Note: the PDK is modified. The flow below ran on ASAP7 with modified .lib files, in which the cells' delays, pin capacitances and power were randomly rescaled. The results are therefore not those of the original ASAP7. The other PDK files (.lef, .gds, wire RC) are unchanged.

[src/rtl/bcd_to_binary.sv]
// Sequential packed-BCD to unsigned binary converter (reverse double dabble).
// One shift+correct step per clock behind a start/busy/done handshake; an
// invalid digit still takes the full latency but yields 0 with o_invalid set.
module bcd_to_binary #(
  parameter int unsigned NUM_DIGITS = 4,
  parameter int unsigned BIN_WIDTH  = 14
) (
  input  logic                    i_clk,
  input  logic                    i_reset,
  input  logic                    i_start,
  input  logic [4*NUM_DIGITS-1:0] i_bcd_data,
  output logic                    o_busy,
  output logic                    o_done,
  output logic [BIN_WIDTH-1:0]    o_binary_data,
  output logic                    o_invalid
);

  localparam int unsigned SR_W  = 4 * NUM_DIGITS;
  localparam int unsigned CNT_W = (SR_W > 2) ? $clog2(SR_W) : 1;
  localparam logic [CNT_W-1:0] LAST_CNT = CNT_W'(SR_W - 1);

  typedef enum logic [1:0] {
    ST_IDLE  = 2'd0,
    ST_SHIFT = 2'd1,
    ST_DONE  = 2'd2
  } state_t;

  state_t             state_q, state_d;
  logic [SR_W-1:0]    bcd_q, bcd_d;
  logic [SR_W-1:0]    bin_q, bin_d;
  logic [CNT_W-1:0]   cnt_q, cnt_d;
  logic               err_q, err_d;
  logic               busy_d;
  logic               done_d;
  logic [BIN_WIDTH-1:0] result_d;
  logic               invalid_d;
  logic [2*SR_W-1:0]  step_c;

  // True when any packed digit is outside 0..9.
  function automatic logic has_bad_digit(input logic [SR_W-1:0] v);
    logic bad;
    bad = 1'b0;
    for (int unsigned d = 0; d < NUM_DIGITS; d++) begin
      if (v[4*d +: 4] > 4'd9) begin
        bad = 1'b1;
      end
    end
    return bad;
  endfunction

  // One reverse double-dabble step: shift {bcd,bin} right, then take 3 off
  // every BCD digit that landed at 8 or above.
  function automatic logic [2*SR_W-1:0] dabble_step(input logic [SR_W-1:0] bcd,
                                                    input logic [SR_W-1:0] bin);
    logic [2*SR_W-1:0] s;
    logic [3:0]        digit;
    s = {bcd, bin} >> 1;
    for (int unsigned d = 0; d < NUM_DIGITS; d++) begin
      digit = s[SR_W + 4*d +: 4];
      if (digit >= 4'd8) begin
        s[SR_W + 4*d +: 4] = digit - 4'd3;
      end
    end
    return s;
  endfunction

  // Combinational step of the shift/correct datapath.
  assign step_c = dabble_step(bcd_q, bin_q);

  // Next-state, datapath and registered-output logic.
  always_comb begin
    state_d   = state_q;
    bcd_d     = bcd_q;
    bin_d     = bin_q;
    cnt_d     = cnt_q;
    err_d     = err_q;
    busy_d    = o_busy;
    done_d    = 1'b0;
    result_d  = o_binary_data;
    invalid_d = o_invalid;

    unique case (state_q)
      ST_IDLE: begin
        busy_d = 1'b0;
        if (i_start) begin
          bcd_d   = i_bcd_data;
          bin_d   = '0;
          cnt_d   = '0;
          err_d   = has_bad_digit(i_bcd_data);
          busy_d  = 1'b1;
          state_d = ST_SHIFT;
        end
      end
      ST_SHIFT: begin
        busy_d = 1'b1;
        bcd_d  = step_c[2*SR_W-1:SR_W];
        bin_d  = step_c[SR_W-1:0];
        cnt_d  = cnt_q + CNT_W'(1);
        if (cnt_q == LAST_CNT) begin
          state_d = ST_DONE;
        end
      end
      ST_DONE: begin
        busy_d    = 1'b0;
        done_d    = 1'b1;
        result_d  = err_q ? '0 : BIN_WIDTH'(bin_q);
        invalid_d = err_q;
        state_d   = ST_IDLE;
      end
      default: begin
        busy_d  = 1'b0;
        state_d = ST_IDLE;
      end
    endcase
  end

  // State, datapath and output registers; reset aborts any conversion.
  always_ff @(posedge i_clk or posedge i_reset) begin
    if (i_reset) begin
      state_q       <= ST_IDLE;
      bcd_q         <= '0;
      bin_q         <= '0;
      cnt_q         <= '0;
      err_q         <= 1'b0;
      o_busy        <= 1'b0;
      o_done        <= 1'b0;
      o_binary_data <= '0;
      o_invalid     <= 1'b0;
    end else begin
      state_q       <= state_d;
      bcd_q         <= bcd_d;
      bin_q         <= bin_d;
      cnt_q         <= cnt_d;
      err_q         <= err_d;
      o_busy        <= busy_d;
      o_done        <= done_d;
      o_binary_data <= result_d;
      o_invalid     <= invalid_d;
    end
  end

endmodule

[config.mk]
export PLATFORM = asap7
export DESIGN_NAME = bcd_to_binary
export DESIGN_NICKNAME = d
export VERILOG_FILES = /design/src/rtl/bcd_to_binary.sv
export SDC_FILE = /design/constraint.sdc
export NUM_CORES = 1
export LEC_CHECK = 0
export BC_NLDM_LIB_FILES = /design/modified/asap7sc7p5t_AO_RVT_FF_nldm_211120.lib /design/modified/asap7sc7p5t_INVBUF_RVT_FF_nldm_220122.lib /design/modified/asap7sc7p5t_OA_RVT_FF_nldm_211120.lib /design/modified/asap7sc7p5t_SIMPLE_RVT_FF_nldm_211120.lib /design/modified/asap7sc7p5t_SEQ_RVT_FF_nldm_220123.lib
export BUFFER_PORTS_ARGS = -buffer_cell BUFx2_ASAP7_75t_R
export CAP_MARGIN = 25
export CORE_MARGIN = 1
export CORE_UTILIZATION = 50
export CORNER = BC
export CTS_CLUSTER_DIAMETER = 5
export DETAILED_ROUTE_END_ITERATION = 8
export GPL_ROUTABILITY_DRIVEN = 0
export PLACE_DENSITY_LB_ADDON = 0.2
export RECOVER_POWER = 50
export SLEW_MARGIN = 5
export SYNTH_ARGS = -nofsm -noshare
export SYNTH_HDL_FRONTEND = slang
export SYNTH_SLANG_ARGS = --single-unit
export TNS_END_PERCENT = 1
[constraint.sdc]
# times in ps, capacitances in fF
create_clock -name i_clk -period 90 [get_ports i_clk]
set_input_delay 13.5 -clock i_clk [delete_from_list [all_inputs] [get_ports i_clk]]
set_output_delay 13.5 -clock i_clk [all_outputs]
set_load 10 [all_outputs]
[asap7_excerpts/config.mk]
# Excerpt of asap7/config.mk
# The design's config.mk overrides what is set with ?=.
export DONT_USE_CELLS          = *x1p*_ASAP7* *xp*_ASAP7*
export DONT_USE_CELLS          += SDF* ICG*
export IO_PLACER_H             ?= M4
export IO_PLACER_V             ?= M5
export MIN_ROUTING_LAYER       ?= M2
export MIN_CLK_ROUTING_LAYER   ?= M4
export MAX_ROUTING_LAYER       ?= M7
[asap7_excerpts/tech.lef]
# Excerpt of asap7/lef/asap7_tech_1x_201209.lef
LAYER M2
  TYPE ROUTING ;
  DIRECTION HORIZONTAL ;
  WIDTH 0.018 ;
  PITCH 0.045 0.036 ;
END M2
LAYER M3
  TYPE ROUTING ;
  DIRECTION VERTICAL ;
  PITCH 0.036 ;
  WIDTH 0.018 ;
END M3
LAYER M4
  TYPE ROUTING ;
  DIRECTION HORIZONTAL ;
  PITCH 0.048 ;
  WIDTH 0.024 ;
END M4
LAYER M5
  TYPE ROUTING ;
  DIRECTION VERTICAL ;
  PITCH 0.048 ;
  WIDTH 0.024 ;
END M5
LAYER M6
  TYPE ROUTING ;
  DIRECTION HORIZONTAL ;
  PITCH 0.064 ;
  WIDTH 0.032 ;
END M6
LAYER M7
  TYPE ROUTING ;
  DIRECTION VERTICAL ;
  PITCH 0.064 ;
  WIDTH 0.032 ;
  TYPE ROUTING ;
  DIRECTION VERTICAL ;
END M7
# Excerpt of asap7/lef/asap7sc7p5t_28_R_1x_220121a.lef
SITE asap7sc7p5t
  CLASS CORE ;
  SIZE 0.054 BY 0.270 ;
END asap7sc7p5t
[asap7_excerpts/setRC.tcl]
# Excerpt of asap7/setRC.tcl
# Resistance in kohm and capacitance in fF, per um of wire. Final timing uses extracted values instead.
set_layer_rc -layer M2 -resistance 4.62311E-02 -capacitance 1.84542E-01
set_layer_rc -layer M3 -resistance 3.63251E-02 -capacitance 1.53955E-01
set_layer_rc -layer M4 -resistance 2.03083E-02 -capacitance 1.89434E-01
set_layer_rc -layer M5 -resistance 1.93005E-02 -capacitance 1.71593E-01
set_layer_rc -layer M6 -resistance 1.18619E-02 -capacitance 1.76146E-01
set_layer_rc -layer M7 -resistance 1.25311E-02 -capacitance 1.47030E-01
set_wire_rc -signal -resistance 3.23151E-02 -capacitance 1.73323E-01
set_wire_rc -clock -resistance 5.13971E-02 -capacitance 1.44549E-01
[asap7_excerpts/modified/cells.lib]
/* modified .lib: these are not the original PDK's values */
/* An excerpt, not the whole library; the values are the modified ones that the flow read. It holds,
   for a selection of cell families, the type with the most total area after synthesis of run 1.
   Some cells of the worst setup path after layout of run 1 are included. Some of that path's arcs
   have their delay table, with only the index points near the path's slews and loads. Of an arc's
   conditions, only those that set its delay on the path are kept. Further tables are examples, with
   their first few index points only. All files have the units and conditions of the first. Other
   cells, attributes and tables are omitted. */
/* /design/modified/asap7sc7p5t_AO_RVT_FF_nldm_211120.lib (modified) */
library (asap7sc7p5t_AO_RVT_FF_nldm_211120) {
  delay_model : table_lookup;
  capacitive_load_unit (1,ff);
  leakage_power_unit : "1pW";
  time_unit : "1ps";
  voltage_unit : "1V";
  nom_voltage : 0.77;
  lu_table_template (delay_template_7x7_x1) {
    variable_1 : input_net_transition;
    variable_2 : total_output_net_capacitance;
  }
  cell (AO21x2_ASAP7_75t_R) {
    area : 0.10206;
    leakage_power () {
      value : 253.537;
    }
    pin (Y) {
      direction : output;
      function : "(A1 * A2) + (B)";
      max_capacitance : 92.16;
    }
    pin (A1) {
      direction : input;
      capacitance : 0.470923;
      rise_capacitance : 0.470923;
      fall_capacitance : 0.465809;
    }
    pin (A2) {
      direction : input;
      capacitance : 0.483024;
      rise_capacitance : 0.482966;
      fall_capacitance : 0.483024;
    }
    pin (B) {
      direction : input;
      capacitance : 0.483216;
      rise_capacitance : 0.477748;
      fall_capacitance : 0.483216;
    }
  }
  cell (AOI21x1_ASAP7_75t_R) {
    area : 0.11664;
    pin (Y) {
      direction : output;
      function : "(!A1 * !B) + (!A2 * !B)";
      max_capacitance : 23.04;
      timing () {
        related_pin : "B";
        timing_sense : negative_unate;
        timing_type : combinational;
        when : "(A1 * !A2)";
        cell_rise (delay_template_7x7_x1) {
          index_1 ("5, 10");
          index_2 ("0.36, 0.72, 1.44");
          values ( \
            "4.27846, 4.92326, 6.15569", \
            "5.23252, 5.87898, 7.12569" \
          );
        }
      }
    }
    pin (A1) {
      direction : input;
      capacitance : 0.94224;
      rise_capacitance : 0.929693;
      fall_capacitance : 0.94224;
    }
    pin (A2) {
      direction : input;
      capacitance : 0.828225;
      rise_capacitance : 0.827518;
      fall_capacitance : 0.828225;
    }
    pin (B) {
      direction : input;
      capacitance : 0.943631;
      rise_capacitance : 0.943631;
      fall_capacitance : 0.941739;
    }
  }
}
/* /design/modified/asap7sc7p5t_INVBUF_RVT_FF_nldm_220122.lib (modified) */
library (asap7sc7p5t_INVBUF_RVT_FF_nldm_211120) {
  lu_table_template (delay_template_7x7_x1) {
    variable_1 : input_net_transition;
    variable_2 : total_output_net_capacitance;
  }
  cell (BUFx6f_ASAP7_75t_R) {
    area : 0.1458;
    leakage_power () {
      value : 344.428;
    }
    pin (Y) {
      direction : output;
      function : "A";
      max_capacitance : 184.32;
      timing () {
        related_pin : "A";
        timing_sense : positive_unate;
        timing_type : combinational;
        cell_fall (delay_template_7x7_x1) {
          index_1 ("10, 20");
          index_2 ("5.76, 11.52");
          values ( \
            "11.6876, 13.8411", \
            "14.1061, 16.2201" \
          );
        }
      }
    }
    pin (A) {
      direction : input;
      capacitance : 1.14652;
      rise_capacitance : 1.14652;
      fall_capacitance : 1.14347;
    }
  }
  cell (INVx1_ASAP7_75t_R) {
    area : 0.04374;
    leakage_power () {
      value : 64.9062;
    }
    pin (Y) {
      direction : output;
      function : "!A";
      max_capacitance : 46.08;
    }
    pin (A) {
      direction : input;
      capacitance : 0.50595;
      rise_capacitance : 0.505922;
      fall_capacitance : 0.50595;
    }
  }
  cell (INVx6_ASAP7_75t_R) {
    area : 0.11664;
    pin (Y) {
      direction : output;
      function : "!A";
      max_capacitance : 368.64;
      timing () {
        related_pin : "A";
        timing_sense : negative_unate;
        timing_type : combinational;
        cell_rise (delay_template_7x7_x1) {
          index_1 ("5, 10");
          index_2 ("5.76, 11.52, 23.04");
          values ( \
            "3.3528, 4.90367, 7.90511", \
            "4.26208, 5.85545, 8.93217" \
          );
        }
      }
    }
    pin (A) {
      direction : input;
      capacitance : 2.86123;
      rise_capacitance : 2.86123;
      fall_capacitance : 2.85955;
    }
  }
}
/* /design/modified/asap7sc7p5t_OA_RVT_FF_nldm_211120.lib (modified) */
library (asap7sc7p5t_OA_RVT_FF_nldm_211120) {
  lu_table_template (delay_template_7x7_x1) {
    variable_1 : input_net_transition;
    variable_2 : total_output_net_capacitance;
  }
  power_lut_template (power_template_7x7_x1) {
    variable_1 : input_transition_time;
    variable_2 : total_output_net_capacitance;
  }
  cell (OA211x2_ASAP7_75t_R) {
    area : 0.11664;
    pin (Y) {
      direction : output;
      function : "(A1 * B * C) + (A2 * B * C)";
      max_capacitance : 92.16;
      timing () {
        related_pin : "C";
        timing_sense : positive_unate;
        timing_type : combinational;
        when : "(A1 * A2 * B)";
        cell_fall (delay_template_7x7_x1) {
          index_1 ("5, 10, 20");
          index_2 ("1.44, 2.88");
          values ( \
            "19.5435, 21.6346", \
            "20.6428, 22.7436", \
            "23.0049, 25.1092" \
          );
        }
      }
    }
    pin (A1) {
      direction : input;
      capacitance : 0.373405;
      rise_capacitance : 0.370281;
      fall_capacitance : 0.373405;
    }
    pin (A2) {
      direction : input;
      capacitance : 0.393589;
      rise_capacitance : 0.393346;
      fall_capacitance : 0.393589;
    }
    pin (B) {
      direction : input;
      capacitance : 0.301542;
      rise_capacitance : 0.301542;
      fall_capacitance : 0.296901;
    }
    pin (C) {
      direction : input;
      capacitance : 0.30861;
      rise_capacitance : 0.30861;
      fall_capacitance : 0.303008;
    }
  }
  cell (OAI21x1_ASAP7_75t_R) {
    area : 0.11664;
    leakage_power () {
      value : 148.351;
    }
    pin (Y) {
      direction : output;
      function : "(!A1 * !A2) + (!B)";
      max_capacitance : 46.08;
      internal_power () {
        related_pin : "B";
        when : "(!A1 * A2)";
        rise_power (power_template_7x7_x1) {
          index_1 ("5, 10");
          index_2 ("0.72, 1.44");
          values ( \
            "0.327282, 0.33361", \
            "0.3197, 0.323518" \
          );
        }
      }
    }
    pin (A1) {
      direction : input;
      capacitance : 0.855055;
      rise_capacitance : 0.855055;
      fall_capacitance : 0.845195;
    }
    pin (A2) {
      direction : input;
      capacitance : 0.744455;
      rise_capacitance : 0.743551;
      fall_capacitance : 0.744455;
    }
    pin (B) {
      direction : input;
      capacitance : 0.951434;
      rise_capacitance : 0.951006;
      fall_capacitance : 0.951434;
    }
  }
}
/* /design/modified/asap7sc7p5t_SIMPLE_RVT_FF_nldm_211120.lib (modified) */
library (asap7sc7p5t_SIMPLE_RVT_FF_nldm_250407) {
  lu_table_template (delay_template_7x7) {
    variable_1 : input_net_transition;
    variable_2 : total_output_net_capacitance;
  }
  power_lut_template (power_template_7x7) {
    variable_1 : input_transition_time;
    variable_2 : total_output_net_capacitance;
  }
  cell (AND3x1_ASAP7_75t_R) {
    area : 0.08748;
    cell_leakage_power : 169.588;
    leakage_power () {
      value : 169.588;
    }
    pin (Y) {
      direction : output;
      function : "(A * B * C)";
      max_capacitance : 46.08;
      timing () {
        related_pin : "A";
        timing_sense : positive_unate;
        timing_type : combinational;
        cell_rise (delay_template_7x7) {
          index_1 ("5, 10");
          index_2 ("0.72, 1.44, 2.88");
          values ( \
            "9.94133, 11.557, 14.316", \
            "10.7339, 12.3406, 15.0953" \
          );
        }
      }
    }
    pin (A) {
      direction : input;
      capacitance : 0.489991;
      rise_capacitance : 0.489316;
      fall_capacitance : 0.489991;
    }
    pin (B) {
      direction : input;
      capacitance : 0.459335;
      rise_capacitance : 0.459335;
      fall_capacitance : 0.450957;
    }
    pin (C) {
      direction : input;
      capacitance : 0.484063;
      rise_capacitance : 0.484063;
      fall_capacitance : 0.475108;
    }
  }
  cell (NAND2x1_ASAP7_75t_R) {
    area : 0.08748;
    cell_leakage_power : 165.762;
    leakage_power () {
      value : 165.762;
    }
    pin (Y) {
      direction : output;
      function : "(!A) + (!B)";
      max_capacitance : 46.08;
    }
    pin (A) {
      direction : input;
      capacitance : 0.917133;
      rise_capacitance : 0.917133;
      fall_capacitance : 0.888513;
    }
    pin (B) {
      direction : input;
      capacitance : 0.918467;
      rise_capacitance : 0.917099;
      fall_capacitance : 0.918467;
    }
  }
  cell (NAND2x2_ASAP7_75t_R) {
    area : 0.1458;
    pin (Y) {
      direction : output;
      function : "(!A) + (!B)";
      max_capacitance : 92.16;
      timing () {
        related_pin : "B";
        timing_sense : negative_unate;
        timing_type : combinational;
        cell_fall (delay_template_7x7) {
          index_1 ("5, 10");
          index_2 ("5.76, 11.52");
          values ( \
            "5.24902, 8.42092", \
            "6.0608, 9.24043" \
          );
        }
      }
    }
    pin (A) {
      direction : input;
      capacitance : 1.78423;
      rise_capacitance : 1.78423;
      fall_capacitance : 1.73076;
    }
    pin (B) {
      direction : input;
      capacitance : 1.8885;
      rise_capacitance : 1.88526;
      fall_capacitance : 1.8885;
    }
  }
  cell (NOR2x1_ASAP7_75t_R) {
    area : 0.08748;
    cell_leakage_power : 78.9014;
    leakage_power () {
      value : 78.9014;
    }
    pin (Y) {
      direction : output;
      function : "(!A * !B)";
      max_capacitance : 46.08;
      timing () {
        related_pin : "A";
        timing_sense : negative_unate;
        timing_type : combinational;
        cell_rise (delay_template_7x7) {
          index_1 ("5, 10, 20");
          index_2 ("0.72, 1.44, 2.88");
          values ( \
            "4.53052, 5.7919, 8.25898", \
            "5.3443, 6.64594, 9.12536", \
            "6.39271, 7.94462, 10.6997" \
          );
        }
      }
    }
    pin (A) {
      direction : input;
      capacitance : 0.806186;
      rise_capacitance : 0.779035;
      fall_capacitance : 0.806186;
    }
    pin (B) {
      direction : input;
      capacitance : 0.817101;
      rise_capacitance : 0.817101;
      fall_capacitance : 0.81565;
    }
  }
  cell (OR3x1_ASAP7_75t_R) {
    area : 0.08748;
    cell_leakage_power : 106.298;
    leakage_power () {
      value : 106.298;
    }
    pin (Y) {
      direction : output;
      function : "(A) + (B) + (C)";
      max_capacitance : 46.08;
      timing () {
        related_pin : "A";
        timing_sense : positive_unate;
        timing_type : combinational;
        cell_rise (delay_template_7x7) {
          index_1 ("5, 10");
          index_2 ("0.72, 1.44, 2.88");
          values ( \
            "7.18958, 8.68759, 11.4954", \
            "8.20238, 9.70229, 12.5155" \
          );
        }
      }
      internal_power () {
        related_pin : "C";
        rise_power (power_template_7x7) {
          index_1 ("5, 10");
          index_2 ("0.72, 1.44, 2.88");
          values ( \
            "0.337157, 0.34819, 0.357246", \
            "0.328764, 0.337537, 0.347929" \
          );
        }
      }
    }
    pin (A) {
      direction : input;
      capacitance : 0.581789;
      rise_capacitance : 0.581789;
      fall_capacitance : 0.580696;
    }
    pin (B) {
      direction : input;
      capacitance : 0.545736;
      rise_capacitance : 0.535299;
      fall_capacitance : 0.545736;
    }
    pin (C) {
      direction : input;
      capacitance : 0.575179;
      rise_capacitance : 0.563515;
      fall_capacitance : 0.575179;
    }
  }
  cell (TIEHIx1_ASAP7_75t_R) {
    area : 0.04374;
    cell_leakage_power : 2.28319;
    leakage_power () {
      value : 2.28319;
    }
    pin (H) {
      direction : output;
      function : "1";
    }
  }
  cell (XNOR2x2_ASAP7_75t_R) {
    area : 0.16038;
    cell_leakage_power : 285.575;
    leakage_power () {
      value : 285.575;
    }
    pin (Y) {
      direction : output;
      function : "(A * B) + (!A * !B)";
      max_capacitance : 92.16;
      timing () {
        related_pin : "A";
        timing_sense : non_unate;
        timing_type : combinational;
        cell_rise (delay_template_7x7) {
          index_1 ("5, 10");
          index_2 ("1.44, 2.88, 5.76");
          values ( \
            "17.625, 19.5523, 23.0125", \
            "18.6071, 20.539, 23.9957" \
          );
        }
      }
    }
    pin (A) {
      direction : input;
      capacitance : 0.76839;
      rise_capacitance : 0.763839;
      fall_capacitance : 0.76839;
    }
    pin (B) {
      direction : input;
      capacitance : 0.720181;
      rise_capacitance : 0.720181;
      fall_capacitance : 0.651934;
    }
  }
}
/* /design/modified/asap7sc7p5t_SEQ_RVT_FF_nldm_220123.lib (modified) */
library (asap7sc7p5t_SEQ_RVT_FF_nldm_220123) {
  lu_table_template (delay_template_7x7) {
    variable_1 : input_net_transition;
    variable_2 : total_output_net_capacitance;
  }
  power_lut_template (passive_power_template_7x1) {
    variable_1 : input_transition_time;
  }
  cell (DFFASRHQNx1_ASAP7_75t_R) {
    area : 0.37908;
    leakage_power () {
      value : 276.473;
    }
    pin (QN) {
      direction : output;
      function : "IQN";
      max_capacitance : 46.08;
      timing () {
        related_pin : "CLK";
        timing_sense : non_unate;
        timing_type : rising_edge;
        cell_fall (delay_template_7x7) {
          index_1 ("20, 40");
          index_2 ("1.44, 2.88");
          values ( \
            "29.103, 33.2144", \
            "31.7985, 35.9039" \
          );
        }
      }
    }
    pin (CLK) {
      direction : input;
      capacitance : 0.342143;
      rise_capacitance : 0.342143;
      fall_capacitance : 0.342011;
      internal_power () {
        when : "(!D * !RESETN * !SETN * !QN)";
        rise_power (passive_power_template_7x1) {
          index_1 ("5, 10");
          values ( \
            "0.304395, 0.299991" \
          );
        }
      }
    }
    pin (D) {
      direction : input;
      capacitance : 0.423932;
      rise_capacitance : 0.423932;
      fall_capacitance : 0.421947;
    }
    pin (RESETN) {
      direction : input;
      capacitance : 0.545978;
      rise_capacitance : 0.545978;
      fall_capacitance : 0.544206;
    }
    pin (SETN) {
      direction : input;
      capacitance : 0.791833;
      rise_capacitance : 0.790235;
      fall_capacitance : 0.791833;
    }
    ff (IQN,IQNN) {
      clear : "!SETN";
      clocked_on : "CLK";
      next_state : "!D";
      preset : "!RESETN";
    }
  }
}
The following results are with the modified .lib, not the original.
Word level (Yosys, flattened, before mapping)
Index checks and enable logic that the tools add are counted.
{"block": "word_totals", "register_bits": 56, "inputBits": 19, "output_inout_bits": 17, "wordCells": 53}
{"block": "op_classes", "addsub": 5, "n_lt_le_gt_ge": 8, "n_eq_ne": 5, "n_mux": 21, "n_reduce_logical": 5}
{"cell": "$pmux 16 s2", "n": 2}
{"cell": "$mux 16", "n": 2}
{"cell": "$mux 4", "n": 5}
{"cell": "$gt 4x4->1 const B", "n": 4}
{"cell": "$mux 14", "n": 1}
{"cell": "$ge 4x4->1 const B", "n": 3}
{"cell": "$sub 4x2->4 const B", "n": 3}
{"cell": "$pmux 4 s2", "n": 1}
{"cell": "$mux 1", "n": 6}
{"cell": "$reduce_and 2->1", "n": 3}
{"cell": "$add 4x1->4 const B", "n": 1}
{"cell": "$eq 4x4->1 const B", "n": 1}
{"cell": "$ge 3x4->1 const B", "n": 1}
{"cell": "$mux 2", "n": 2}
{"cell": "$ne 2x2->1 const B", "n": 2}
{"cell": "$pmux 2 s2", "n": 1}
{"cell": "$sub 3x2->4 const B", "n": 1}
{"cell": "$eq 2x1->1 const B", "n": 1}
{"cell": "$eq 2x2->1 const B", "n": 1}
{"cell": "$logic_not 2->1", "n": 1}
{"cell": "$pmux 1 s2", "n": 1}
{"cell": "$reduce_bool 2->1", "n": 1}

Longest topological paths before layout
Gate-level depths: netlist of run 1.
{"block": "logic_depth", "word_depth": 5, "ltp_mapped": 6, "depth_no_buf": 4}

Worst setup path after synthesis of run 1
No wires, ideal clock.
{"block": "synth_timing", "kind": "register to register", "start": "reg state_q[0]", "end": "reg cnt_q[2]", "setup_time_ps": 9.4, "t_arrival_ps": 87.1, "slack_ps": -6.5, "stages_incl_launch_ff": 7, "path_buffers": 2, "period_less_slack_ps": 96.5, "cell_sequence": "DFFASRHQNx1 -> INVx3 -> AND2x2 -> BUFx6f -> BUFx12f -> AND3x1 -> AO21x2"}
{"block": "synth_between", "elab_chain_cells": 3, "word_cells_on_any_way": 6, "cone_classes": "eq/ne: 2; mux: 1; reduce/logical: 3"}
{"element": "start: declaration", "line_no": "28", "text": "state_t state_q, state_d;"}
{"element": "start signal: assignment", "line_no": "130", "text": "state_q <= state_d;"}
{"element": "$eq 2x1->1 or $logic_not 2->1 (tied branches)", "line_no": "82", "text": "unique case (state_q)"}
{"element": "$reduce_bool 2->1 (no source line) or $ne 2x2->1 (tied branches)"}
{"element": "$reduce_and 2->1 (no source line)"}
{"element": "end signal: assignment", "line_no": "133", "text": "cnt_q <= cnt_d;"}
{"element": "end: declaration", "line_no": "31", "text": "logic [CNT_W-1:0] cnt_q, cnt_d;"}
Parallel ways exist; a longest one is shown, timed or not.
A chain may end at the register's enable or synchronous reset.

Worst setup path after layout of run 1
{"block": "layout_timing", "start": "reg state_q[0]", "end": "reg bcd_q[10]"}
{"block": "layout_between", "elab_chain_cells": 3, "word_cells_on_any_way": 6, "cone_classes": "eq/ne: 2; mux: 1; reduce/logical: 3"}
{"element": "$eq 2x1->1 or $logic_not 2->1 (tied branches)", "line_no": "82"}
{"element": "$reduce_bool 2->1 (no source line) or $ne 2x2->1 (tied branches)"}
{"element": "$reduce_and 2->1 (no source line)"}
{"element": "end signal: assignment", "line_no": "121", "text": "bcd_q <= '0;"}
{"element": "end signal: assignment", "line_no": "131", "text": "bcd_q <= bcd_d;"}
{"element": "end: declaration", "line_no": "29", "text": "logic [SR_W-1:0] bcd_q, bcd_d;"}
Parallel ways exist; a longest one is shown, timed or not.

Cells and area after synthesis of run 1, for the excerpt's cell types
{"lib_cell": "DFFASRHQNx1", "n": 56, "total_area_um2": 21.228}
{"lib_cell": "OAI21x1", "n": 32, "total_area_um2": 3.732}
{"lib_cell": "OR3x1", "n": 33, "total_area_um2": 2.887}
{"lib_cell": "INVx1", "n": 33, "total_area_um2": 1.443}
{"lib_cell": "BUFx6f", "n": 6, "total_area_um2": 0.875}
{"lib_cell": "NAND2x1", "n": 10, "total_area_um2": 0.875}
{"lib_cell": "AO21x2", "n": 7, "total_area_um2": 0.714}
{"lib_cell": "OA211x2", "n": 6, "total_area_um2": 0.700}
{"lib_cell": "NOR2x1", "n": 7, "total_area_um2": 0.612}
{"lib_cell": "AOI21x1", "n": 5, "total_area_um2": 0.583}
{"lib_cell": "AND3x1", "n": 6, "total_area_um2": 0.525}
{"lib_cell": "XNOR2x2", "n": 3, "total_area_um2": 0.481}
{"lib_cell": "TIEHIx1", "n": 1, "total_area_um2": 0.044}
{"lib_cell": "other types (17)", "n": 57, "total_area_um2": 6.007}
{"lib_cell": "total", "n": 262, "total_area_um2": 40.707}

Slew, load and delay along the final worst setup path of run 1
Loads are pin plus wire capacitance. Wire resistance can move a delay away from a plain table lookup.
{"block": "layout_launch", "kind": "register to register", "launch_clk_at_ps": 29.7}
{"lib_cell": "DFFASRHQNx1", "pins": "CLK to QN", "edge_in_out": "rise to fall", "input_wire_delay_ps": 0.0, "input_slew_ps": 21.7, "fanout": 2, "load_fF": 1.88, "arc_delay_ps": 30.5}
{"lib_cell": "BUFx6f", "pins": "A to Y", "edge_in_out": "fall to fall", "input_wire_delay_ps": 0.1, "input_slew_ps": 14.3, "fanout": 5, "load_fF": 8.48, "arc_delay_ps": 13.4}
{"lib_cell": "INVx6", "pins": "A to Y", "edge_in_out": "fall to rise", "input_wire_delay_ps": 0.8, "input_slew_ps": 9.3, "fanout": 8, "load_fF": 7.78, "arc_delay_ps": 4.4}
{"lib_cell": "NAND2x2", "pins": "B to Y", "edge_in_out": "rise to fall", "input_wire_delay_ps": 0.7, "input_slew_ps": 6.8, "fanout": 12, "load_fF": 10.44, "arc_delay_ps": 7.4}
{"lib_cell": "OA211x2", "pins": "C to Y", "edge_in_out": "fall to fall", "input_wire_delay_ps": 1.6, "input_slew_ps": 16.2, "fanout": 1, "load_fF": 1.01, "arc_delay_ps": 21.5}
{"lib_cell": "AOI21x1", "pins": "B to Y", "edge_in_out": "fall to rise", "input_wire_delay_ps": 0.1, "input_slew_ps": 7.2, "fanout": 1, "load_fF": 0.68, "arc_delay_ps": 5.3}
{"block": "layout_path_end", "t_arrival_ps": 115.6, "required_ps": 111.7, "slack_ps": -3.8}

The following results are with the modified .lib, not the original.
==> results of run 1 <==
-- flip-flops by register name, summed over array words and instances (netlist names) --
register and cells:
bin_q 16, o_invalid 1, cnt_q 4, o_busy 1, o_binary_data 14, err_q 1, bcd_q 16, state_q 2
o_done 1
-- layer usage --
layer | global-route usage [%] | vias up | wire, µm
M2 | 17.74 | 1563 | 275
M7 | 0 | - | 0
M6 | 0 | 0 | 0
M5 | 1.706 | 0 | 19
M3 | 17.14 | 145 | 399
M4 | 2.037 | 21 | 59
M1 | - | 1092 | -
-- final timing paths --
| kind | from | to |
|---|---|---|
| min | i_bcd_data[15] | bcd_q[15]$_DFFE_PP0P_ |
| max | state_q[0]$_DFFE_PP0P_ | bcd_q[10]$_DFFE_PP0P_ |
| max reg2reg | state_q[0]$_DFFE_PP0P_ | bcd_q[10]$_DFFE_PP0P_ |
| max in group asynchronous | i_reset | bin_q[1]$_DFFE_PP0P_ |
| min in group asynchronous | i_reset | cnt_q[2]$_DFFE_PP0P_ |
| min reg2reg | bcd_q[0]$_DFFE_PP0P_ | bin_q[15]$_DFFE_PP0P_ |
-- worst max-delay path, stage by stage (launching register included) --
cell and delay [ps]:
DFFASRHQNx1 31, BUFx6f 13, INVx6 4, NAND2x2 7, OA211x2 21, AOI21x1 5
-- kinds of logic (layout without fill, tap and decap cells) --
logic type / after synthesis / count (layout)
simple gates: 70 / 71
buf+inv: 55 / 133
compound gates: 74 / 75
other cells: 1 / 56
flops: 56 / 56
xor+xnor: 6 / 6
-- per-stage QoR --
stage | utilization (%) | setup WS [ps] | setup TNS [ps]
2_1_floorplan | - | -5.578 | -191.0
3_3_place_gp | 60.41 | -0.6834 | -5.190
3_5_place_dp | 60.41 | -2.291 | -28.75
4_1_cts | 65.99 | -2.641 | -25.54
5_1_grt | 66.41 | -5.954 | -173.1
6_report | 66.41 | -3.809 | -42.68
-- report_power, final --
part	switching (mW)	total (mW)	internal [mW]
registers	0.257	1.43	1.17
clock network	0.228	0.293	0.0647
logic	0.866	1.93	1.06
-- synth_stat cells --
library cell and count:
BUFx2 7, INVx1 33, OA21x2 7, OA222x2 3, DFFASRHQNx1 56, AO21x1 6
BUFx3 5, BUFx12f 1, INVx3 1, AO221x1 1, BUFx6f 6, AO21x2 7
TIEHIx1 1, AND2x2 4, OR2x2 7, NOR2x1 7, XNOR2x2 3, AND3x1 6
OR3x1 33, OAI21x1 32, XOR2x2 3, OA211x2 6, INVx2 2, AO32x1 6
NAND3x1 1, AND2x4 1, OR5x1 1, NAND2x1 10, AO22x1 1, AOI21x1 5
-- layout make-up --
cell class | instances | area (µm²) | area share (%)
Sequential cell | 56 | 21.23 | 40.02
Clock buffer | 5 | 0.3645 | 0.6872
Inverter | 36 | 1.706 | 3.216
Clock inverter | 2 | 0.1458 | 0.2749
Tap cell | 66 | 1.925 | 3.628
Tie cell | 56 | 2.449 | 4.618
Multi-Input combinational cell | 152 | 16.32 | 30.76
Timing Repair Buffer | 90 | 8.908 | 16.79
-- timing repair --
action | CTS | global route
hold endpoints to repair | 21 | 4
pin swaps | 20 | 17
setup buffers | 13 | 0
hold buffers | 13 | 4
endpoints found under the setup margin | 63 | 65
resized for setup | 59 | 7
cloned | 3 | 0
==> impl_metrics.json, run 1 <==
{
  "cts_made_buffers": 5,
  "hold_ws_ps": 0.7830,
  "fmax_mhz": 10660,
  "die-area_um2": 121.5,
  "critPathLaunchType": "flip-flop",
  "clock_sinks": 56,
  "layout.nets": 416,
  "final_cell_mix": "56 x DFFASRHQNx1, 56 x TIEHIx1, 42 x BUFx2, 33 x INVx1, 33 x OR3x1",
  "insertion_delay_ps": 30,
  "power_density_nw_per_um2": 68760,
  "synth_comb_area_leader": "compound AO/OA/AOI/OAI gates",
  "rr_worst_depth": 5,
  "maxSlewHeadroom_pct": 84.29,
  "dp_hpwl_um": 515.3,
  "root_buffer": "BUFx2",
  "crit_type": "flip-flop to flip-flop",
  "synth_xor_area_share_pct": 2.364,
  "period_share_pct": 104.2,
  "crit_path_end_kind": "flip-flop",
  "core_um2": 79.87,
  "synth_seq_cells": 56,
  "detail_route.iter0.violations": 124,
  "syn_area_um2": 40.71,
  "grt_pass1_wl_mm": 1.267,
  "layout.cells.non_filler": 463,
  "portBuffers": 35,
  "synth_compound_area_share_pct": 20.81,
  "status": "complete, but fails checks",
  "synth_top_area_share_pct": 52.15,
  "failed_checks": "setup timing",
  "drive_above_1_share_pct": 37.03,
  "leakagePower_nw": 45.98,
  "yosys.area_share.simple_pct": 15.44,
  "num_vias": 2821,
  "finalPower_mw": 3.647,
  "row_count": 33,
  "synthTopCellsByArea": "DFFASRHQNx1 52%, OAI21x1 9.2%, OR3x1 7.1%",
  "gr-total-overflow": 0,
  "cp.arrival_ps": 116,
  "htree_levels": 2,
  "yosys_warnings": 1,
  "tightest_slew_ps": 50.26,
  "synth.avg_cell_area_um2": 0.1554,
  "slew_viol_final": 0,
  "hold_path.class": "primary input to flip-flop",
  "drv_cap": 0,
  "place_area_um2": 48.25,
  "drcViolationCount": 0,
  "hold-path-cell-count": 3,
  "final_area_um2": 53.04,
  "via_per_inst": 6.093,
  "netlist_instances": 262,
  "placedCellCount": 423,
  "hold_viol": 0,
  "r2r_setup_slack_ps": -4,
  "chipWidth_um": 11.02,
  "ant_nets": 0,
  "grt_max_degree": 27,
  "cts_tree": "built",
  "clk_path_buf_depth": 2,
  "finalWorstSetupSlack_ps": -3.809,
  "required_ps": 112,
  "fill_cells": 424,
  "track_usage_pct": 7.947,
  "grt_pass1_vias": 2697,
  "initial_utilization_pct": 50.97,
  "drtPass1Iterations": 4,
  "syn2layout_area_growth_pct": 30.30,
  "ios": 36,
  "antennaDiodeCount": 0,
  "synth_cell_type_count": 30,
  "setup_viol": 33,
  "wl_per_cell_um": 1.626,
  "die_h_um": 11.02,
  "cp_max_fo": 12,
  "drt_wl_total_um": 753,
  "synth.largest_area_cell": "DFFASRHQNx1",
  "rsz0062_at_grt": "true",
  "min_period_ps": 93.81,
  "synthAdderAreaFrac_pct": 0,
  "peakVddDrop_mv": 16.18,
  "clkTransAtPathRegs_ps": 22,
  "ys_seq_area_share_pct": 52.15,
  "fin_skew_ps": 2.343
}
No activity file was read; power rests on OpenSTA's default activity.
==> run 2: changes to the inputs <==
--- a/config.mk
+++ b/config.mk
@@ -14,8 +14,10 @@
 export CTS_CLUSTER_DIAMETER = 5
 export DETAILED_ROUTE_END_ITERATION = 8
 export GPL_ROUTABILITY_DRIVEN = 0
-export PLACE_DENSITY_LB_ADDON = 0.2
+export PLACE_DENSITY_LB_ADDON = 0.15
 export RECOVER_POWER = 50
+export SETUP_SLACK_MARGIN = 40.0
+export SKIP_CTS_REPAIR_TIMING = 1
 export SLEW_MARGIN = 5
 export SYNTH_ARGS = -nofsm -noshare
 export SYNTH_HDL_FRONTEND = slang
The following results are with the modified .lib, not the original.
==> run 2 against run 1 <==
Global-route usage shrank 0.78 points. The flow still finishes with violations (setup timing). Hold slack gained 0.50 ps. Maximum frequency decreased by 1.4%. Critical path type unchanged. Clock power grew 7.5%. Critical path depth unchanged. Critical endpoint is now bcd_q[6]$_DFFE_PP0P_. Power is 0.92% lower.
==> impl_metrics.json, run 2 (synthesis results as in run 1) <==
{
  "layout.nets": 411,
  "period_share_pct": 105.8,
  "via_per_inst": 6.261,
  "insertion_delay_ps": 31,
  "die_h_um": 11.02,
  "min_period_ps": 95.18,
  "fill_cells": 441,
  "drtPass1Iterations": 3,
  "hold_path.class": "primary input to flip-flop",
  "ios": 36,
  "p_int_mw": 2.278,
  "clock_sinks": 56,
  "use_m4_pct": 1.938,
  "status": "complete, but fails checks",
  "fin_skew_ps": 3.587,
  "tightest_slew_ps": 103.5,
  "layout.cells.non_filler": 459,
  "largestRegisters": "bcd_q: 16 flops, bin_q: 16 flops, o_binary_data: 14 flops",
  "dp_hpwl_um": 478.1,
  "multi_input_area_um2": 16.17,
  "cp_max_fo": 13,
  "power_density_nw_per_um2": 68660,
  "final_cell_mix": "56 x DFFASRHQNx1, 56 x TIEHIx1, 42 x BUFx2, 33 x INVx1, 33 x OR3x1",
  "swShare_pct": 36.96,
  "grt_util_m3_pct": 15.21,
  "top_usage_layer": "M2",
  "cp.arrival_ps": 116,
  "die-area_um2": 121.5,
  "crit_type": "flip-flop to flip-flop",
  "ant_nets": 0,
  "power_frac_seq_pct": 39.5,
  "clockPowerShare_pct": 8.7,
  "clkTransAtPathRegs_ps": 22,
  "gr-total-overflow": 0,
  "rsz0062_at_grt": "true",
  "setup_viol": 46,
  "critPathLaunchType": "flip-flop",
  "antennaDiodeCount": 0,
  "grt_pass1_vias": 2562,
  "wl_per_cell_um": 1.580,
  "cts_made_buffers": 5,
  "htree_levels": 2,
  "syn2layout_area_growth_pct": 29.30,
  "core_um2": 79.87,
  "peakVddDrop_mv": 17.33,
  "failed_checks": "setup timing",
  "num_vias": 2874,
  "cts_tree": "built",
  "drt_wl_total_um": 725,
  "grt_pass1_wl_mm": 1.154,
  "fmax_mhz": 10510,
  "combPwrFrac_pct": 51.8,
  "slew_viol_final": 0,
  "leakagePower_nw": 45.04,
  "chipWidth_um": 11.02,
  "initial_utilization_pct": 50.97,
  "drv_cap": 0,
  "grt_max_degree": 57,
  "detail_route.iter0.violations": 104,
  "placedCellCount": 419,
  "required_ps": 111,
  "drcViolationCount": 0,
  "crit_path_end_kind": "flip-flop",
  "track_usage_pct": 7.172,
  "gr-usage-m2_pct": 15.65,
  "finalWorstSetupSlack_ps": -5.177,
  "hold_viol": 0,
  "maxSlewHeadroom_pct": 67.66,
  "fin_util_pct": 65.90,
  "row_count": 33,
  "root_buffer": "BUFx2",
  "drive_above_1_share_pct": 36.39,
  "seqCellArea_um2": 21.23,
  "clk_path_buf_depth": 2,
  "p_sw_mw": 1.336,
  "portBuffers": 35
}
==> run 2: final cells by class <==
type / instances / area share, %
tie cells: 56 / 4.654
clock buffers: 6 / 0.8310
clock inverters: 2 / 0.3324
well taps: 66 / 3.657
repair buffers: 86 / 16.29
multi-input cells: 151 / 30.72
flip-flops and latches: 56 / 40.33
inverters: 36 / 3.186
==> run 2: power by group through the flow <==
stage | registers, mW | logic (mW) | clock network, mW
final | 1.43 | 1.87 | 0.315
after global routing | 1.45 | 1.96 | 0.338
after CTS | 1.43 | 1.75 | 0.317
after detailed placement | 1.45 | 1.74 | 0
after global placement | 1.45 | 1.73 | 0
after floorplan | 1.43 | 1.61 | 0
==> run 2: path summary, 6_finish.rpt <==
path / depth (start not counted) / endpoint / start / slack (ps)
max reg2reg: 5 / bcd_q[6]$_DFFE_PP0P_ / state_q[0]$_DFFE_PP0P_ / -5
min in group asynchronous: 4 / bin_q[4]$_DFFE_PP0P_ / i_reset / 26
min reg2reg: 1 / bin_q[14]$_DFFE_PP0P_ / bin_q[15]$_DFFE_PP0P_ / 20
max in group asynchronous: 4 / o_binary_data[8]$_DFFE_PP0P_ / i_reset / 46
min: 4 / bcd_q[6]$_DFFE_PP0P_ / i_bcd_data[6] / 1
max: 5 / bcd_q[6]$_DFFE_PP0P_ / state_q[0]$_DFFE_PP0P_ / -5
==> run 2: per-layer routing <==
layer | share of wire [%] | up-vias | wire length, µm
M1 | - | 1081 | -
M2 | 37 | 1642 | 271
M3 | 54 | 134 | 391
M4 | 6.8 | 17 | 49
M5 | 1.7 | 0 | 12
M6 | 0 | 0 | 0
M7 | 0 | - | 0
==> run 2: through the flow <==
step                hold WS, ps  total power, mW  worst slack (ps)  cell area (µm²)  setup TNS [ps]
floorplan                 15.37            3.039            -5.578            43.49          -191.0
global placement          22.48            3.179            -1.622            47.90          -9.184
detailed placement        22.39            3.196            -3.014            47.90          -20.09
CTS                      -9.296            3.495            -8.897            48.51          -237.4
global route             0.3449            3.752            -5.730            52.63          -209.8
finish                    1.288            3.614            -5.177            52.63          -102.8
==> run 2: worst max-delay path, stage by stage (launching register included) <==
cell         delay, ps
DFFASRHQNx1         30
AND3x2              16
BUFx6f              12
NAND2x1              3
OA211x2             17
AOI21x1              5
==> run 3: changes to the inputs <==
==> constraint.sdc (replaced) <==
# times in ps, capacitances in fF
create_clock -name i_clk -period 113 [get_ports i_clk]
set_input_delay 16.95 -clock i_clk [delete_from_list [all_inputs] [get_ports i_clk]]
set_output_delay 16.95 -clock i_clk [all_outputs]
set_load 10 [all_outputs]
The following results are with the modified .lib, not the original.
==> run 3 against run 2 <==
The flow now finishes without violations. Count of clock-buffer cells in the layout unchanged. Die area unchanged. Clock power decreased by 18%. Routed wire length decreased by 2.8%. Cell area decreased by 7.2%. Worst setup slack improved by 16 ps. Clock skew decreased by 0.57 ps. Hold slack improved by 0.94 ps. Global-route usage decreased by 0.23 points. Sequential share of layout area increased by 3.1 points. Sequential cell count unchanged. Highest routed layer unchanged.
==> impl_metrics.json, run 3 (synthesis results as in run 1) <==
{
  "status": "finished, final reports clean",
  "cp.arrival_ps": 124,
  "leakagePower_nw": 37.36,
  "chipWidth_um": 11.02,
  "drive_above_1_share_pct": 30.87,
  "gr-total-overflow": 0,
  "root_buffer": "BUFx2",
  "cts_tree": "built",
  "wl_m2_um": 267,
  "tns_ps": 0,
  "drv_cap": 0,
  "largestRegisters": "bcd_q: 16 flops, bin_q: 16 flops, o_binary_data: 14 flops",
  "peakVddDrop_mv": 12.53,
  "fill_cells": 441,
  "path_cells": "AND3x1, BUFx2, NAND2x1, OA211x2, AOI21x1",
  "finalPower_mw": 2.794,
  "path_depth": 5,
  "row_count": 33,
  "grt_pass1_wl_mm": 1.128,
  "die_h_um": 11.02,
  "required_ps": 135,
  "crit_start": "state_q[1]$_DFFE_PP0P_",
  "layout.nets": 384,
  "critPathLaunchType": "flip-flop",
  "portBuffers": 35,
  "final_area_um2": 48.83,
  "cp_slowest_cell": "DFFASRHQNx1",
  "clk_path_buf_depth": 2,
  "setup_viol": 0,
  "wl_per_cell_um": 1.632,
  "critPathBufInv": 1,
  "detail_route.iter0.violations": 72,
  "timing.rr.start": "state_q[1]$_DFFE_PP0P_",
  "crit_type": "flip-flop to flip-flop",
  "rsz0062_at_grt": "true",
  "core_um2": 79.87,
  "grt_pass1_vias": 2516,
  "track_usage_pct": 6.938,
  "fin_skew_ps": 3.018,
  "clock_sinks": 56,
  "drcViolationCount": 0,
  "crit_path_end": "bcd_q[2]$_DFFE_PP0P_",
  "ant_nets": 0,
  "ios": 36,
  "drtPass1Iterations": 3,
  "htree_levels": 2,
  "power_density_nw_per_um2": 57220,
  "tightest_slew_ps": 103.8,
  "place_area_um2": 46.35,
  "insertion_delay_ps": 31,
  "drt_wl_total_um": 705,
  "hold_start": "i_bcd_data[9]",
  "cpPeakStageDelay_ps": 35,
  "r2r_end": "bcd_q[2]$_DFFE_PP0P_",
  "period_share_pct": 90.40,
  "wl_m3_um": 351,
  "cts_made_buffers": 5,
  "r2r_setup_slack_ps": 11,
  "routed-wl-m4_um": 68,
  "rr_worst_depth": 5,
  "cp_max_fo": 10,
  "num_vias": 2717,
  "seqCellArea_um2": 21.23,
  "slew_viol_final": 0,
  "antennaDiodeCount": 0,
  "syn2layout_area_growth_pct": 19.95,
  "min_period_ps": 102.1,
  "via_per_inst": 6.289,
  "hold_path.class": "primary input to flip-flop",
  "crit_path_end_kind": "flip-flop",
  "crit_family": "flip-flops",
  "clkTransAtPathRegs_ps": 23,
  "hold_viol": 0,
  "maxSlewHeadroom_pct": 67.55,
  "die-area_um2": 121.5,
  "final_cell_mix": "56 x DFFASRHQNx1, 56 x TIEHIx1, 33 x INVx1, 33 x OR3x1, 33 x BUFx2",
  "initial_utilization_pct": 50.97,
  "dp_hpwl_um": 471.9,
  "multi_input_area_um2": 15.94,
  "grt_max_degree": 57,
  "fmax_mhz": 9790
}
-- run 3: changes by cell type in the layout (fill, tap and decap cells not counted), moves of 2 or more --
cell / delta
BUFx3: +3
INVx3: +2
BUFx6f: -23
BUFx2: -9
INVx4: -3
-- run 3: worst min-delay path by stage --
stage               cells past startpoint  slack (ps)                     to
floorplan                               1          19  bcd_q[15]$_DFFE_PP0P_
global placement                        1          23  bin_q[13]$_DFFE_PP0P_
detailed placement                      1          23  bin_q[13]$_DFFE_PP0P_
CTS                                     2          -5  bcd_q[15]$_DFFE_PP0P_
global route                            3           1   bcd_q[4]$_DFFE_PP0P_
finish                                  3           2   bcd_q[9]$_DFFE_PP0P_
-- run 3: where the power goes --
part	total (mW)	switching (mW)	internal, mW
logic	1.39	0.637	0.748
clock network	0.258	0.188	0.0706
registers	1.15	0.218	0.933
total	2.79	1.04	1.75
-- run 3: routing by layer --
metal  global-route usage, %  part of all wire [%]  vias to the layer above
M1                         -                     -                     1028
M2                     15.55                    38                     1525
M3                     14.27                    50                      147
M4                     2.398                   9.6                       17
M5                     1.706                   2.6                        0
M6                         0                     0                        0
M7                         0                     0                        -
-- run 3: worst reg2reg max path, delay by kind of cell, from the launching register on --
family,cells,stage delay [ps]
compound gates,2,23
flops,1,35
buf+inv,1,17
simple gates,2,20
-- run 3: cell type report --
| type | instances | area share, % |
|---|---|---|
| Sequential cell | 56 | 43.48 |
| Multi-Input combinational cell | 151 | 32.64 |
| Timing Repair Buffer | 59 | 10.27 |
| Tie cell | 56 | 5.016 |
| Tap cell | 66 | 3.941 |
| Inverter | 36 | 3.344 |
| Clock buffer | 6 | 0.9854 |
| Clock inverter | 2 | 0.3285 |
-- run 3: through the flow --
step                      hold slack (ps)  std cells  setup WS [ps]  util, %
after global routing                1.234        432          8.019    61.14
after CTS                          -5.227        414          8.569    58.84
after global placement              22.51        406          12.40    58.03
after floorplan                     18.82        317          17.42        -
after detailed placement            22.53        406          11.28    58.03
final                               2.232        432          10.85    61.14
